<file path="src/rtl/adder_8u_bist_driver.sv">
// Self-test driver for the registered 8-bit adder wrappers.
// Drives LFSR operand pairs onto the wrapper, one pair per cycle. After the
// wrapper's fixed latency it compares the returned {cout,sum} against a locally
// computed golden value. It reports pass/fail, the error count and the index of
// the first failing vector.
module adder_8u_bist_driver #(
    parameter int          LATENCY = 2,
    parameter logic [15:0] SEED    = 16'hACE1,
    parameter int          COUNT_W = 16
) (
    input  logic               clk,
    input  logic               rst,
    input  logic               start,
    input  logic [COUNT_W-1:0] num_vectors,
    output logic [7:0]         a_out,
    output logic [7:0]         b_out,
    input  logic [7:0]         sum_in,
    input  logic               cout_in,
    output logic               busy,
    output logic               done,
    output logic               pass,
    output logic [COUNT_W-1:0] err_count,
    output logic [COUNT_W-1:0] first_err_idx
);

    typedef enum logic [1:0] {IDLE, RUN, DRAIN, DONE} state_t;

    state_t             state_reg, state_next;
    logic [15:0]        lfsr_reg;
    logic [COUNT_W-1:0] n_reg;
    logic [COUNT_W-1:0] issue_cnt_reg;
    logic [COUNT_W-1:0] check_cnt_reg;
    logic [COUNT_W-1:0] check_cnt_next;

    // Delay line carrying {valid, expected} alongside the wrapper pipeline.
    logic               dl_valid_reg [LATENCY];
    logic [8:0]         dl_exp_reg   [LATENCY];

    logic               start_accept;
    logic               push_valid;
    logic [8:0]         push_exp;
    logic               tail_valid;
    logic               mismatch;
    logic               issue_more;

    function automatic logic [15:0] lfsr_step(input logic [15:0] l);
        return {l[14:0], l[15] ^ l[13] ^ l[12] ^ l[10]};
    endfunction

    // Control decode, check comparison and next-state selection.
    always_comb begin
        start_accept   = start && (state_reg == IDLE || state_reg == DONE);
        // Golden value comes from the registered outputs so it lines up with
        // exactly what the wrapper sees.
        push_valid     = (state_reg == RUN);
        push_exp       = {1'b0, a_out} + {1'b0, b_out};
        tail_valid     = dl_valid_reg[LATENCY-1];
        mismatch       = tail_valid && ({cout_in, sum_in} != dl_exp_reg[LATENCY-1]);
        check_cnt_next = check_cnt_reg + COUNT_W'(tail_valid);
        issue_more     = (issue_cnt_reg != n_reg);
        state_next     = state_reg;
        case (state_reg)
            IDLE, DONE: begin
                if (start_accept)
                    state_next = (num_vectors == '0) ? DONE : RUN;
            end
            RUN: begin
                // issue_cnt counts vectors already loaded into a_out/b_out.
                if (!issue_more)
                    state_next = DRAIN;
            end
            DRAIN: begin
                if (check_cnt_next == n_reg)
                    state_next = DONE;
            end
            default: state_next = IDLE;
        endcase
    end

    // State register.
    always_ff @(posedge clk) begin
        if (rst)
            state_reg <= IDLE;
        else
            state_reg <= state_next;
    end

    // Operand issue, LFSR advance, check counting and error capture.
    always_ff @(posedge clk) begin
        if (rst) begin
            a_out         <= '0;
            b_out         <= '0;
            lfsr_reg      <= SEED;
            n_reg         <= '0;
            issue_cnt_reg <= '0;
            check_cnt_reg <= '0;
            err_count     <= '0;
            first_err_idx <= '1;
        end else if (start_accept) begin
            n_reg         <= num_vectors;
            check_cnt_reg <= '0;
            err_count     <= '0;
            first_err_idx <= '1;
            if (num_vectors != '0) begin
                // Vector 0 is the seed itself and must be on the outputs in the
                // first RUN cycle, so it is loaded here and the LFSR moves on.
                a_out         <= SEED[15:8];
                b_out         <= SEED[7:0];
                lfsr_reg      <= lfsr_step(SEED);
                issue_cnt_reg <= COUNT_W'(1);
            end else begin
                a_out         <= '0;
                b_out         <= '0;
                lfsr_reg      <= SEED;
                issue_cnt_reg <= '0;
            end
        end else begin
            if (tail_valid) begin
                check_cnt_reg <= check_cnt_next;
                if (mismatch) begin
                    if (err_count != '1)
                        err_count <= err_count + COUNT_W'(1);
                    if (first_err_idx == '1)
                        first_err_idx <= check_cnt_reg;
                end
            end
            if (state_reg == RUN && issue_more) begin
                a_out         <= lfsr_reg[15:8];
                b_out         <= lfsr_reg[7:0];
                lfsr_reg      <= lfsr_step(lfsr_reg);
                issue_cnt_reg <= issue_cnt_reg + COUNT_W'(1);
            end else begin
                a_out <= '0;
                b_out <= '0;
            end
        end
    end

    genvar gi;
    generate
        for (gi = 0; gi < LATENCY; gi++) begin : g_dl
            if (gi == 0) begin : g_head
                // Head stage captures the vector currently being driven.
                always_ff @(posedge clk) begin
                    if (rst) begin
                        dl_valid_reg[gi] <= 1'b0;
                        dl_exp_reg[gi]   <= '0;
                    end else begin
                        dl_valid_reg[gi] <= push_valid;
                        dl_exp_reg[gi]   <= push_exp;
                    end
                end
            end else begin : g_body
                // Later stages shift the expected value toward the compare point.
                always_ff @(posedge clk) begin
                    if (rst) begin
                        dl_valid_reg[gi] <= 1'b0;
                        dl_exp_reg[gi]   <= '0;
                    end else begin
                        dl_valid_reg[gi] <= dl_valid_reg[gi-1];
                        dl_exp_reg[gi]   <= dl_exp_reg[gi-1];
                    end
                end
            end
        end
    endgenerate

    // Status outputs follow directly from the state register.
    always_comb begin
        busy = (state_reg == RUN) || (state_reg == DRAIN);
        done = (state_reg == DONE);
        pass = done && (err_count == '0);
    end

endmodule
</file>
<file path="config.mk">
export PLATFORM = ihp-sg13g2
export DESIGN_NAME = adder_8u_bist_driver
export DESIGN_NICKNAME = d
export VERILOG_FILES = /design/src/rtl/adder_8u_bist_driver.sv
export SDC_FILE = /design/constraint.sdc
export NUM_CORES = 1
export LEC_CHECK = 0
export BUFFER_PORTS_ARGS = -buffer_cell sg13g2_buf_2
export CAP_MARGIN = 20
export CORE_MARGIN = 22
export CORE_UTILIZATION = 40
export DETAILED_ROUTE_END_ITERATION = 12
export SLEW_MARGIN = 40
export SYNTH_ARGS = -nofsm -noshare
export SYNTH_HDL_FRONTEND = slang
export SYNTH_SLANG_ARGS = --single-unit
</file>
<file path="constraint.sdc">
create_clock -name clk -period 2.3 [get_ports clk]
set_input_delay 0.46 -clock clk [delete_from_list [all_inputs] [get_ports clk]]
set_output_delay 0.46 -clock clk [all_outputs]
set_load 0.02 [all_outputs]
</file>
<file path="ihp-sg13g2_excerpts/config.mk">
# From ihp-sg13g2/config.mk (excerpt)
# The design's config.mk overrides what is set with ?=.
export DONT_USE_CELLS += \
sg13g2_lgcp_1 \
sg13g2_sighold \
sg13g2_slgcp_1 \
sg13g2_dfrbp_2
export IO_PLACER_V ?= Metal2
export IO_PLACER_H ?= Metal3
export MIN_ROUTING_LAYER    ?= Metal2
export MAX_ROUTING_LAYER    ?= Metal5
</file>
<file path="ihp-sg13g2_excerpts/tech.lef">
# From ihp-sg13g2/lef/sg13g2_tech.lef (excerpt)
LAYER Metal2
  TYPE ROUTING ;
  DIRECTION VERTICAL ;
  PITCH 0.48 ;
  WIDTH 0.20 ;
END Metal2
LAYER Metal3
  TYPE ROUTING ;
  DIRECTION HORIZONTAL ;
  PITCH 0.42 ;
  WIDTH 0.20 ;
END Metal3
LAYER Metal4
  TYPE ROUTING ;
  DIRECTION VERTICAL ;
  PITCH 0.48 ;
  WIDTH 0.20 ;
END Metal4
LAYER Metal5
  TYPE ROUTING ;
  DIRECTION HORIZONTAL ;
  PITCH 0.42 ;
  WIDTH 0.20 ;
END Metal5
# From ihp-sg13g2/lef/sg13g2_stdcell.lef (excerpt)
SITE CoreSite
  CLASS CORE ;
  SIZE 0.48 BY 3.78 ;
END CoreSite
</file>
<file path="ihp-sg13g2_excerpts/setRC.tcl">
# From ihp-sg13g2/setRC.tcl (excerpt)
# kohm/um and pF/um, for estimates until the routed wires are extracted.
set_layer_rc -layer Metal2 -resistance 2.53519E-03 -capacitance 1.69121E-04
set_layer_rc -layer Metal3 -resistance 1.54329E-03 -capacitance 1.82832E-04
set_layer_rc -layer Metal4 -resistance 6.31424E-04 -capacitance 1.66454E-04
set_layer_rc -layer Metal5 -resistance 6.84051E-04 -capacitance 8.57431E-05
set_wire_rc -signal -resistance 2.07259E-03 -capacitance 1.73072E-04
set_wire_rc -clock -resistance 2.48603E-03 -capacitance 1.44812E-04
</file>
<file path="ihp-sg13g2_excerpts/cells.lib">
/* Parts of the Liberty data used for synthesis and timing (excerpt, values as in the source).
   Cells: for some kinds of gate, the type with the most total area after synthesis of run 1. Some
   cells of the worst setup path after synthesis of run 1 are included. Delay tables are given for
   some arcs of that path. Further tables are examples, with their first few index points only.
   Other cells, attributes and tables are omitted. */
/* ihp-sg13g2/lib/sg13g2_stdcell_typ_1p20V_25C.lib */
library (sg13g2_stdcell_typ_1p20V_25C) {
  delay_model : table_lookup;
  capacitive_load_unit (1,pf);
  leakage_power_unit : "1pW";
  time_unit : "1ns";
  voltage_unit : "1V";
  nom_temperature : 25;
  nom_voltage : 1.2;
  operating_conditions (sg13g2_stdcell_typ_1p20V_25C) {
    process : 1;
    temperature : 25;
    voltage : 1.2;
  }
  power_lut_template (POWER_7x7ds1) {
    variable_1 : input_transition_time;
    variable_2 : total_output_net_capacitance;
  }
  lu_table_template (TIMING_DELAY_7x7ds1) {
    variable_1 : input_net_transition;
    variable_2 : total_output_net_capacitance;
  }
  power_lut_template (passive_POWER_7x1ds1) {
    variable_1 : input_transition_time;
  }
  cell (sg13g2_dfrbpq_1) {
    area : 48.9888;
    cell_leakage_power : 510.516;
    pin (Q) {
      direction : "output";
      function : "IQ";
      max_capacitance : 0.3;
    }
    pin (CLK) {
      direction : "input";
      capacitance : 0.00276968;
      internal_power () {
        rise_power (passive_POWER_7x1ds1) {
          index_1 ("0.0186, 0.0966, 0.174");
          values ( \
            "0.0110468, 0.0106605, 0.0106869" \
          );
        }
      }
    }
    pin (D) {
      direction : "input";
      capacitance : 0.00141962;
    }
    pin (RESET_B) {
      direction : "input";
      capacitance : 0.00508666;
    }
    ff (IQ,IQN) {
      clear : "RESET_B'";
      clocked_on : "CLK";
      next_state : "D";
    }
  }
  cell (sg13g2_nand2_1) {
    area : 7.2576;
    cell_leakage_power : 81.2456;
    pin (Y) {
      direction : "output";
      function : "!(A*B)";
      max_capacitance : 0.3;
    }
    pin (A) {
      direction : "input";
      capacitance : 0.00288593;
    }
    pin (B) {
      direction : "input";
      capacitance : 0.00297812;
    }
  }
  cell (sg13g2_nand3_1) {
    area : 9.072;
    pin (Y) {
      direction : "output";
      function : "!(A*B*C)";
      max_capacitance : 0.3;
      timing () {
        related_pin : "B";
        timing_sense : negative_unate;
        timing_type : combinational;
        cell_rise (TIMING_DELAY_7x7ds1) {
          index_1 ("0.0186, 0.0966, 0.174, 0.3294, 0.6408, 1.263, 2.5074");
          index_2 ("0.001, 0.0234, 0.039, 0.0648, 0.108, 0.18, 0.3");
          values ( \
            "0.0295372, 0.0930953, 0.136422, 0.208544, 0.327595, 0.527243, 0.85908", \
            "0.057047, 0.136423, 0.18092, 0.252667, 0.372284, 0.571684, 0.903882", \
            "0.0721303, 0.171405, 0.220565, 0.294749, 0.414805, 0.614123, 0.946171", \
            "0.0919035, 0.226326, 0.287454, 0.373062, 0.500542, 0.702267, 1.03455", \
            "0.116275, 0.306293, 0.388494, 0.499949, 0.652717, 0.873069, 1.21365", \
            "0.142293, 0.409546, 0.527117, 0.676919, 0.880621, 1.15463, 1.53984", \
            "0.164137, 0.535143, 0.703779, 0.922972, 1.20536, 1.57533, 2.06682" \
          );
        }
      }
    }
    pin (A) {
      direction : "input";
      capacitance : 0.00287977;
    }
    pin (B) {
      direction : "input";
      capacitance : 0.00300949;
    }
    pin (C) {
      direction : "input";
      capacitance : 0.00297917;
    }
  }
  cell (sg13g2_nor2_1) {
    area : 7.2576;
    cell_leakage_power : 82.9235;
    pin (Y) {
      direction : "output";
      function : "!(A+B)";
      max_capacitance : 0.3;
    }
    pin (A) {
      direction : "input";
      capacitance : 0.00304068;
    }
    pin (B) {
      direction : "input";
      capacitance : 0.00291906;
    }
  }
  cell (sg13g2_o21ai_1) {
    area : 9.072;
    pin (Y) {
      direction : "output";
      function : "!((A1+A2)*B1)";
      max_capacitance : 0.3;
      timing () {
        related_pin : "A2";
        timing_sense : negative_unate;
        timing_type : combinational;
        cell_fall (TIMING_DELAY_7x7ds1) {
          index_1 ("0.0186, 0.0966, 0.174, 0.3294, 0.6408, 1.263, 2.5074");
          index_2 ("0.001, 0.0234, 0.039, 0.0648, 0.108, 0.18, 0.3");
          values ( \
            "0.0393224, 0.133673, 0.19786, 0.304057, 0.481726, 0.777599, 1.27088", \
            "0.0625656, 0.168741, 0.233757, 0.340186, 0.518086, 0.81456, 1.30742", \
            "0.0752713, 0.197652, 0.26575, 0.373535, 0.551716, 0.848064, 1.34173", \
            "0.0903018, 0.244209, 0.320506, 0.435625, 0.617644, 0.914489, 1.40805", \
            "0.105905, 0.314431, 0.408094, 0.540585, 0.739224, 1.04678, 1.54334", \
            "0.119384, 0.412472, 0.536391, 0.703169, 0.938571, 1.28172, 1.80436", \
            "0.127418, 0.532428, 0.707497, 0.935265, 1.23622, 1.65535, 2.25106" \
          );
        }
      }
    }
    pin (A1) {
      direction : "input";
      capacitance : 0.00337155;
    }
    pin (A2) {
      direction : "input";
      capacitance : 0.0033406;
    }
    pin (B1) {
      direction : "input";
      capacitance : 0.00320963;
    }
  }
  cell (sg13g2_xnor2_1) {
    area : 14.5152;
    cell_leakage_power : 194.767;
    pin (Y) {
      direction : "output";
      function : "!(A^B)";
      max_capacitance : 0.3;
      internal_power () {
        related_pin : "B";
        rise_power (POWER_7x7ds1) {
          index_1 ("0.0186, 0.0966");
          index_2 ("0.001, 0.0234, 0.039");
          values ( \
            "0.00795466, 0.0079216, 0.00774113", \
            "0.00761747, 0.00777512, 0.00773681" \
          );
        }
      }
    }
    pin (A) {
      direction : "input";
      capacitance : 0.00562179;
    }
    pin (B) {
      direction : "input";
      capacitance : 0.00508831;
    }
  }
}
</file>
Use of the excerpt's cells after synthesis of run 1
{"cell_type": "dfrbpq_1", "n": 134, "area_um2": 6564.5}
{"cell_type": "xnor2_1", "n": 65, "area_um2": 943.5}
{"cell_type": "nand2_1", "n": 93, "area_um2": 675.0}
{"cell_type": "nor2_1", "n": 83, "area_um2": 602.4}
{"cell_type": "o21ai_1", "n": 23, "area_um2": 208.7}
{"cell_type": "nand3_1", "n": 22, "area_um2": 199.6}
{"cell_type": "other types (29)", "n": 309, "area_um2": 3276.7}
{"cell_type": "total", "n": 729, "area_um2": 12470.3}

Cell delays on the worst setup path before layout of run 1
OpenSTA, ideal clock, no wires.
{"block": "synth_path_start", "path_kind": "input-to-reg", "port_arrival_ns": 0.4600}
{"cell_type": "xor2_1", "arc": "A->X", "edge_in_out": "fall->fall", "input_slew_ns": 0.0000, "load_cap_pF": 0.0030, "arc_delay_ns": 0.0863, "out_arrival_ns": 0.5463}
{"cell_type": "nor4_1", "arc": "A->Y", "edge_in_out": "fall->rise", "input_slew_ns": 0.0416, "load_cap_pF": 0.0031, "arc_delay_ns": 0.1486, "out_arrival_ns": 0.6949}
{"cell_type": "nand4_1", "arc": "D->Y", "edge_in_out": "rise->fall", "input_slew_ns": 0.1170, "load_cap_pF": 0.0116, "arc_delay_ns": 0.2002, "out_arrival_ns": 0.8950}
{"cell_type": "nand3_1", "arc": "B->Y", "edge_in_out": "fall->rise", "input_slew_ns": 0.1646, "load_cap_pF": 0.0023, "arc_delay_ns": 0.0759, "out_arrival_ns": 0.9709}
{"cell_type": "buf_1", "arc": "A->X", "edge_in_out": "rise->rise", "input_slew_ns": 0.0548, "load_cap_pF": 0.0235, "arc_delay_ns": 0.1312, "out_arrival_ns": 1.1022}
{"cell_type": "buf_1", "arc": "A->X", "edge_in_out": "rise->rise", "input_slew_ns": 0.1040, "load_cap_pF": 0.0353, "arc_delay_ns": 0.1845, "out_arrival_ns": 1.2867}
{"cell_type": "o21ai_1", "arc": "A2->Y", "edge_in_out": "rise->fall", "input_slew_ns": 0.1518, "load_cap_pF": 0.0029, "arc_delay_ns": 0.0814, "out_arrival_ns": 1.3681}
{"cell_type": "nand2_1", "arc": "B->Y", "edge_in_out": "fall->rise", "input_slew_ns": 0.0476, "load_cap_pF": 0.0014, "arc_delay_ns": 0.0374, "out_arrival_ns": 1.4055}
{"block": "synth_capture", "arrival_time_ns": 1.4055, "required_time_ns": 2.1802, "setup_slack_ns": 0.7747}

==> impl_metrics.py, run 1 <==
metrics = {
    "worst_setup_path": {
        "crit_type": "register to register",
        "end_kind": "register",
        "critical_path.max_fanout": 6,
        "cpMaxStageDelayCell": "nand4_1",
        "cp_data_arrival_time_ps": 1980,
        "path_cells": "nand4_1 > nor4_2 > nand3_1 > nor4_2 > a21oi_1 > a22oi_1 > a21o_1",
        "rr_worst_depth": 7,
        "crit_path_frequent_cell": "nor4_2",
        "critPathMaxStageDelay_ps": 360,
        "cp.required_ps": 2540,
        "critPathLaunchType": "register",
    },
    "sta": {
        "fin_crit_sh_pct": 75.5,
        "relSlewSlack_pct": 84.8,
        "period_needed_ps": 1740,
        "hold-worst-slack_ps": 251,
        "fin_worst_skew_ps": 8.88,
        "max_freq_mhz": 576,
        "hold_violations": 0,
        "setup_viol_count_final": 0,
        "drv_fanout": 1,
        "fin_setup_tns_ps": 0,
        "slew_violations": 0,
        "rsz0062_at_grt": "no",
        "worst-slew-pin-transition_ps": 381,
    },
    "clocking": {
        "htree_levels": 5,
        "cts_made_buffers": 49,
        "ctsRootBufferMaster": "buf_8",
        "cts.sink_count": 134,
        "clock_latency_ps": 370,
        "cts_resized": 0,
        "postCtsHoldBufs": 0,
        "tritoncts": "built",
        "path_clk_slew_ps": 20,
        "cts_setup_buffers": 0,
        "cts_buffer_depth": 3,
    },
    "yosys": {
        "synth_top_area_cell": "dfrbpq_1",
        "yosysMostFrequentCell": "dfrbpq_1",
        "netlist_instances": 729,
        "syn_area_per_cell_um2": 17.1,
        "ys_ff_latch": 134,
        "syn_area_um2": 12500,
        "synthTopCellsByArea": "dfrbpq_1 (53%), xnor2_1 (7.6%), nand2_1 (5.4%), nor2_1 (4.8%), xor2_1 (3.1%)",
        "synth_cell_types": 35,
        "synth_common_cells": "dfrbpq_1 (134), nand2_1 (93), nor2_1 (83), xnor2_1 (65), buf_1 (33)",
        "yosysTopAreaCellShare_pct": 52.6,
        "synthFlopType": "dfrbpq_1",
        "ys_warn_count": 1,
        "ys_seq_area_share_pct": 52.6,
    },
    "layout": {
        "largest_reg_flops": 18,
        "drive_above_1_share_pct": 13.7,
        "fin_nets": 1009,
        "nFillCells": 1754,
        "regArea_um2": 6560,
        "diodes": 0,
        "multi_input_area_um2": 5330,
        "syn_to_final_growth_pct": 24.3,
    },
    "global_route": {
        "grt_pass1_wl_mm": 35.0,
        "first_global_vias": 5490,
        "grt_max_degree": 17,
        "track_usage_pct": 6.16,
        "overflow": 0,
        "antenna_found_initial": 0,
    },
    "run_status": {
        "violations": "max-fanout violations",
        "outcome": "finished, violations left",
    },
    "floorplan": {
        "start_util_pct": 40.7,
        "nWellTaps": 0,
        "dieArea_um2": 48600,
        "coreArea_um2": 30600,
        "ios": 79,
        "die_w_um": 221,
        "die_h_um": 221,
        "num_rows": 46,
    },
    "drt": {
        "via_count": 5303,
        "drt_iter0_markers": 192,
        "drcViolationCount": 0,
        "wl_per_cell_um": 22.1,
        "dr.pass1.iters": 4,
        "routed_wl_mm": 21.8,
        "drtAntennaViolNets": 0,
        "vias_per_cell": 5.38,
    },
    "power": {
        "total_leakage_power_uw": 1.03,
        "irDropWorstVdd_v": 0.00810,
        "powerDensity_nw_per_um2": 434,
    },
    "flow_run": {
        "maxCapViolCount": 0,
    },
    "placed_design": {
        "gp_congestion": 0.497,
        "place_hpwl_mm": 16.9,
        "io_buffers": 78,
    },
    "min_path": {
        "holdPathStages": 1,
        "holdCritPathClass": "register to register",
    },
}
==> cell families after synthesis <==
kind of cell | count (synthesis) | share of synthesized area (%)
AOI/OAI and AO/OA | 78 | 6.44
DFF | 134 | 52.6
other | 1 | 0.0582
muxes | 11 | 1.62
buffers and inverters | 70 | 4.60
xor gates and xnor gates | 92 | 10.7
and+or+nand+nor | 343 | 23.9
==> path summary, 6_finish.rpt <==
kind                            to  slack (ps)              from
hold / removal    dl_exp_reg[1][0]         250  dl_exp_reg[0][0]
setup reg to reg      state_reg[0]         560  check_cnt_reg[1]
setup / recovery      state_reg[0]         560  check_cnt_reg[1]
hold reg to reg   dl_exp_reg[1][0]         250  dl_exp_reg[0][0]
==> worst max-delay path, delay by kind of cell (launching register included) <==
family          cells  cell delay, ps
simple gates        4            1030
compound gates      3             330
flops               1             260
==> layout make-up <==
cell class                 instances  share of cell area [%]
multi-input combinational        524                    34.3
clock inverter                     6                   0.211
timing repair buffer             116                    6.35
clock buffer                      49                    9.70
sequential                       134                    42.3
inverter                          22                   0.772
tie                              134                    6.27
==> stage by stage <==
step	util, %	power [µW]	area (µm²)	worst slack [ps]	instances
floorplan	-	3700	13400	775	862
CTS	50.6	6770	15500	562	985
global placement	45.6	3840	14000	463	930
finish	50.6	6730	15500	563	985
detailed placement	45.6	3850	14000	449	930
global route	50.6	6960	15500	397	985
==> routing by layer <==
layer	global-route usage, %	routed length, µm	up-vias
Metal1	-	-	2931
Metal2	15.6	12200	2307
Metal3	9.62	9330	63
Metal4	0.0549	291	2
Metal5	0	3	-
==> cells in the final DEF, fill, tap and decap left out <==
master      n
nor4_2      2
nor2_1     83
nor2b_1    10
nand3b_1    1
nor4_1     26
a21o_1     15
tiehi     134
mux2_2      1
or4_1       3
buf_1      37
inv_1      28
nand2b_1    9
buf_8      33
or3_1       1
or4_2       1
a22oi_1     2
and3_1      3
and4_1      4
nor3_1     26
and2_1     22
a221oi_1    7
or3_2       2
o21ai_1    23
nand2_1    93
nand4_1    21
dfrbpq_1  134
nor3_2      1
xnor2_1    65
buf_2      79
or2_1      13
a21oi_1    31
mux2_1     10
xor2_1     27
nand3_1    22
buf_16     16
==> report_power, final <==
part | switching, µW | internal [µW]
Clock | 839 | 2070
Combinational | 273 | 202
Sequential | 81.3 | 3270
Power figures use the tool's default switching activity.
==> run 2: changes to the inputs <==
- ABC_AREA: default -> 1
- clock period: 2.3 -> 1.8 ns (I/O delays scaled with it)
==> run 2 against run 1 <==
Against the previous run:
- the run ends with max-fanout violations, negative setup slack unresolved
- combinational power grew to 2.7 times the previous value
- sequential share of layout area is 0.25 points higher
- via count grew 1.5%
- critical path type unchanged
- largest cell class unchanged
==> impl_metrics.py, run 2 <==
metrics = {
    "floorplan": {
        "start_util_pct": 41.1,
        "nWellTaps": 0,
        "dieArea_um2": 46000,
        "die_w_um": 214,
        "coreArea_um2": 28300,
        "die_h_um": 214,
        "num_rows": 44,
        "ios": 79,
    },
    "power": {
        "irDropWorstVdd_v": 0.0301,
        "powerDensity_nw_per_um2": 632,
        "total_leakage_power_uw": 0.888,
        "power.total_uw": 9740,
    },
    "layout": {
        "fin_nets": 1072,
        "largest_reg_flops": 18,
        "layout_commonest_cell": "tiehi",
        "final_cell_mix": "tiehi (134), dfrbpq_1 (131), inv_1 (93), buf_2 (83), nand2_1 (79)",
        "drive_above_1_share_pct": 16.6,
        "final_cells": 1048,
        "finalInstanceArea_um2": 15400,
        "diodes": 0,
        "syn_to_final_growth_pct": 32.7,
    },
    "clocking": {
        "postCtsHoldBufs": 0,
        "htree_levels": 5,
        "cts_made_buffers": 49,
        "path_clk_slew_ps": 30,
        "ctsRootBufferMaster": "buf_8",
        "cts_buffer_depth": 3,
        "clock_latency_ps": 370,
        "tritoncts": "built",
        "cts.sink_count": 134,
    },
    "global_route": {
        "grt_max_degree": 17,
        "first_global_vias": 5453,
        "metal4_usage_pct": 0.0978,
        "overflow": 0,
        "grtUsagemetal2_pct": 15.6,
        "antenna_found_initial": 0,
        "grt_pass1_wl_mm": 32.8,
        "use_metal3_pct": 10.1,
        "grt-busiest-layer": "Metal2",
        "track_usage_pct": 6.29,
    },
    "sta": {
        "drv_fanout": 1,
        "period_needed_ps": 1820,
        "setup_viol_count_final": 2,
        "hold-worst-slack_ps": 157,
        "setup_slack_ps": -20.5,
        "fin_crit_sh_pct": 101,
        "worst-slew-pin-transition_ps": 279,
        "slew_violations": 0,
        "relSlewSlack_pct": 88.9,
        "fin_setup_tns_ps": -22.0,
        "hold_violations": 0,
        "rsz0062_at_grt": "yes",
        "max_freq_mhz": 549,
        "fin_worst_skew_ps": 13.2,
    },
    "flow_run": {
        "maxCapViolCount": 0,
    },
    "min_path": {
        "holdCritPathClass": "primary input to register",
        "hold_end": "issue_cnt_reg[15]",
        "min-delay-start": "rst",
        "holdPathStages": 2,
    },
    "drt": {
        "drcViolationCount": 0,
        "routed_wl_mm": 21.6,
        "drtAntennaViolNets": 0,
        "dr.pass1.iters": 4,
        "vias_per_cell": 5.14,
        "wl_per_cell_um": 20.6,
        "drt_iter0_markers": 169,
        "via_count": 5382,
    },
    "worst_setup_path": {
        "end_kind": "register",
        "critPathMaxStageDelay_ps": 200,
        "critical_path.max_fanout": 3,
        "cp_data_arrival_time_ps": 2060,
        "crit_start": "dl_valid_reg[1]",
        "rr_worst_depth": 17,
        "critPathLaunchType": "register",
        "crit_buf_inv": 1,
        "cp.required_ps": 2040,
        "r2r_slack_ps": -20,
        "crit_type": "register to register",
        "worstReg2RegEnd": "state_reg[0]",
        "cpMaxStageDelayCell": "dfrbpq_1",
        "reg2reg_from": "dl_valid_reg[1]",
        "cpLargestDelayFamily": "simple AND/OR/NAND/NOR gates",
        "path_cells": "nand2_2 > nor3_2 > nand4_1 > nor3_2 > buf_1 > nand3_1 > nand2_1 > nand2_1 > nand2_1 > nand3_1 > nor2_1 > nand3_1 > nor2b_2 > nand3_1 > nand2_1 > nand3_1 > a21oi_2",
        "crit_path_frequent_cell": "nand3_1",
    },
    "yosys": {
        "ys_warn_count": 1,
        "synth_common_cells": "dfrbpq_1 (134), inv_1 (89), nand2_1 (85), nor2_1 (80), a21oi_1 (72)",
        "ys_ff_latch": 134,
        "synth_cell_types": 30,
        "syn_area_per_cell_um2": 16.1,
        "synthTopCellsByArea": "dfrbpq_1 (56%), a21oi_1 (5.6%), nand2_1 (5.3%), nor2_1 (5.0%), xnor2_1 (4.5%)",
        "ys_seq_area_share_pct": 56.5,
        "synth_top_area_cell": "dfrbpq_1",
        "syn_area_um2": 11600,
        "yosysTopAreaCellShare_pct": 56.5,
        "yosysMostFrequentCell": "dfrbpq_1",
        "synthFlopType": "dfrbpq_1",
        "netlist_instances": 722,
    },
    "placed_design": {
        "gp_congestion": 0.489,
        "io_buffers": 78,
        "dp.cells": 959,
        "place_hpwl_mm": 16.2,
        "placed_area_um2": 13500,
    },
    "run_status": {
        "violations": "max-fanout violations, negative setup slack",
        "outcome": "finished, violations left",
    },
}
-- run 2: cell types whose count changed after synthesis, sizes merged, moves of 14 or more --
cell	delta
inv	+68
nor2b	+16
a21oi	+43
and2	-21
o21ai	+23
buf	-24
xnor2	-29
a21o	-14
xor2	-15
nor4	-16
-- run 2: final cells by class --
type	instances	area (µm²)
fill	1578	12800
sequential	134	6570
multi-input combinational	473	4490
clock buffer	49	1500
timing repair buffer	162	1360
tie	134	973
inverter	90	495
clock inverter	6	32.7
-- run 2: per-layer routing --
metal	wire length, µm	part of all wire, %
Metal2	11800	55
Metal3	9340	43
Metal4	407	1.9
Metal5	3	0.014
-- run 2: through the flow --
stage / util (%) / setup slack (ps)
finish: 54.6 / -20.5
detailed placement: 47.8 / -45.2
global placement: 47.8 / -15.0
CTS: 53.5 / -42.2
global route: 54.6 / -228
floorplan: - / 107
-- run 2: cells by family after synthesis --
group	synth area share (%)
compound gates	9.85
xor+xnor	5.99
buf+inv	5.76
flops	56.5
other cells	0.0624
simple gates	21.9
-- run 2: repair_timing --
action,4_1_cts,5_1_grt
pin swaps,2,8
setup buffers,5,30
resized for setup,5,22
setup endpoints to repair,2,22
cloned,0,0
-- run 2: power breakdown --
part           switching [µW]  internal [µW]  total, µW
registers                 183           4540       4720
clock network            1080           2640       3720
logic                     793            504       1300
total                    2060           7680       9740
-- run 2: worst max path at each step --
stage | to | slack, ps | cells after the start
5_1_grt | state_reg[0] | -230 | 16
6_report | state_reg[0] | -20 | 17
3_5_place_dp | state_reg[0] | -50 | 19
2_1_floorplan | state_reg[0] | 110 | 14
3_3_place_gp | state_reg[0] | -20 | 19
4_1_cts | state_reg[0] | -40 | 15
==> run 3: changes to the inputs <==
- ABC_AREA: 1 -> 0
==> run 3 against run 2 <==
Against the previous run:
- the flow finishes with violations (max-fanout violations)
- core utilization is 3.7 points lower
- critical path depth is 8 lower
- global-route usage is 0.20 points higher
- count of clock-buffer cells in the layout stayed put
- sequential power is 9.3% lower
- power is 12% lower
- largest power group unchanged
- highest routed layer is now Metal4
==> impl_metrics.py, run 3 (synthesis gave the netlist of run 1 again) <==
metrics = {
    "run_status": {
        "outcome": "finished, violations left",
        "violations": "max-fanout violations",
    },
    "layout": {
        "regArea_um2": 6560,
        "largest_reg_flops": 18,
        "drive_above_1_share_pct": 14.0,
        "diodes": 0,
        "final_cell_mix": "dfrbpq_1 (134), tiehi (134), nand2_1 (93), nor2_1 (83), buf_2 (82)",
        "nFillCells": 1776,
        "fin_nets": 1019,
        "syn_to_final_growth_pct": 25.1,
        "multi_input_area_um2": 5330,
    },
    "placed_design": {
        "pre_cts_ws_ps": 91.7,
        "io_buffers": 78,
        "place_hpwl_mm": 17.5,
        "gp_congestion": 0.497,
    },
    "worst_setup_path": {
        "end_kind": "register",
        "cp_data_arrival_time_ps": 1860,
        "cp.required_ps": 2040,
        "crit_type": "register to register",
        "critPathLaunchType": "register",
        "critical_path.max_fanout": 7,
    },
    "drt": {
        "drtAntennaViolNets": 0,
        "vias_per_cell": 5.40,
        "routed_wl_mm": 22.7,
        "drt_iter0_markers": 197,
        "dr.pass1.iters": 4,
        "wl_per_cell_um": 22.8,
        "drcViolationCount": 0,
        "via_count": 5372,
    },
    "clocking": {
        "cts_setup_buffers": 0,
        "cts_buffer_depth": 3,
        "ctsRootBufferMaster": "buf_8",
        "cts_made_buffers": 49,
        "cts.sink_count": 134,
        "tritoncts": "built",
        "path_clk_slew_ps": 30,
        "htree_levels": 5,
        "postCtsHoldBufs": 0,
        "clock_latency_ps": 380,
        "cts_resized": 0,
    },
    "floorplan": {
        "coreArea_um2": 30600,
        "die_w_um": 221,
        "nWellTaps": 0,
        "ios": 79,
        "die_h_um": 221,
        "num_rows": 46,
        "start_util_pct": 40.7,
        "dieArea_um2": 48600,
    },
    "sta": {
        "hold_violations": 0,
        "setup_slack_ps": 187,
        "fin_setup_tns_ps": 0,
        "setup_viol_count_final": 0,
        "relSlewSlack_pct": 82.9,
        "rsz0062_at_grt": "no",
        "fin_crit_sh_pct": 89.6,
        "hold-worst-slack_ps": 178,
        "period_needed_ps": 1610,
        "max_freq_mhz": 620,
        "slew_violations": 0,
        "drv_fanout": 1,
        "fin_worst_skew_ps": 16.1,
        "worst-slew-pin-transition_ps": 429,
    },
    "power": {
        "switching_share_pct": 17.7,
        "powerDensity_nw_per_um2": 552,
        "seq_power_share_pct": 49.7,
        "comb_power_share_pct": 7.2,
        "clockPowerShare_pct": 43.0,
        "total_leakage_power_uw": 1.02,
        "switchingPower_uw": 1530,
        "intPower_uw": 7090,
        "irDropWorstVdd_v": 0.0124,
    },
    "global_route": {
        "track_usage_pct": 6.49,
        "overflow": 0,
        "antenna_found_initial": 0,
        "first_global_vias": 5479,
        "grt_max_degree": 17,
        "grt_pass1_wl_mm": 36.3,
    },
    "flow_run": {
        "maxCapViolCount": 0,
    },
    "min_path": {
        "holdCritPathClass": "primary input to register",
    },
}
[run 3: changes by cell type in the layout (fill, tap and decap cells not counted), sizes merged, moves of 15 or more]
| cell | change |
|---|---|
| a21oi | -43 |
| and2 | +21 |
| buf | -36 |
| inv | -68 |
| nor2b | -16 |
| nor4 | +16 |
| o21ai | -23 |
| xnor2 | +29 |
| xor2 | +15 |
[run 3: area by class of cell]
type                    count  share of cell area (%)
clock buffers              49                    9.64
clock inverters             6                   0.209
inverters                  22                   0.768
multi-input cells         524                    34.1
flip-flops and latches    134                    42.1
tie cells                 134                    6.23
repair buffers            126                    6.92
[run 3: layer usage]
layer   up-vias  GRT usage [%]  wire length [µm]
Metal5        -              0                 0
Metal4        0         0.0915               408
Metal3       68           9.91              9720
Metal2     2356           16.7             12600
Metal1     2948              -                 -
[run 3: power groups by stage]
stage	registers (µW)	logic [µW]	clock network (µW)
after floorplan	4290	438	0
after global placement	4320	611	0
after detailed placement	4320	619	0
after CTS	4290	622	3760
after global routing	4300	701	3910
final	4280	623	3710
[run 3: path summary, 6_finish.rpt]
| path | start | to | slack (ps) | cells after the start |
|---|---|---|---|---|
| max | n_reg[5] | lfsr_reg[14] | 190 | 9 |
| min | num_vectors[1] | n_reg[1] | 180 | 3 |
| max reg2reg | n_reg[5] | lfsr_reg[14] | 190 | 9 |
| min reg2reg | dl_exp_reg[0][8] | dl_exp_reg[1][8] | 250 | 1 |
[run 3: through the flow]
stage	area (µm²)	util (%)	std cells	total power [µW]
floorplan	13400	-	862	4730
global placement	14100	45.9	939	4930
detailed placement	14100	45.9	940	4930
CTS	15600	50.9	995	8670
global route	15600	50.9	995	8910
finish	15600	50.9	995	8610
[run 3: worst max-delay path: stages, from the launching register on]
cell,delay [ps]
dfrbpq_1,250
xnor2_1,120
nand4_1,130
nor4_1,280
nor2_1,100
buf_1,130
buf_1,150
nor2_1,140
a221oi_1,100
nor2_1,80
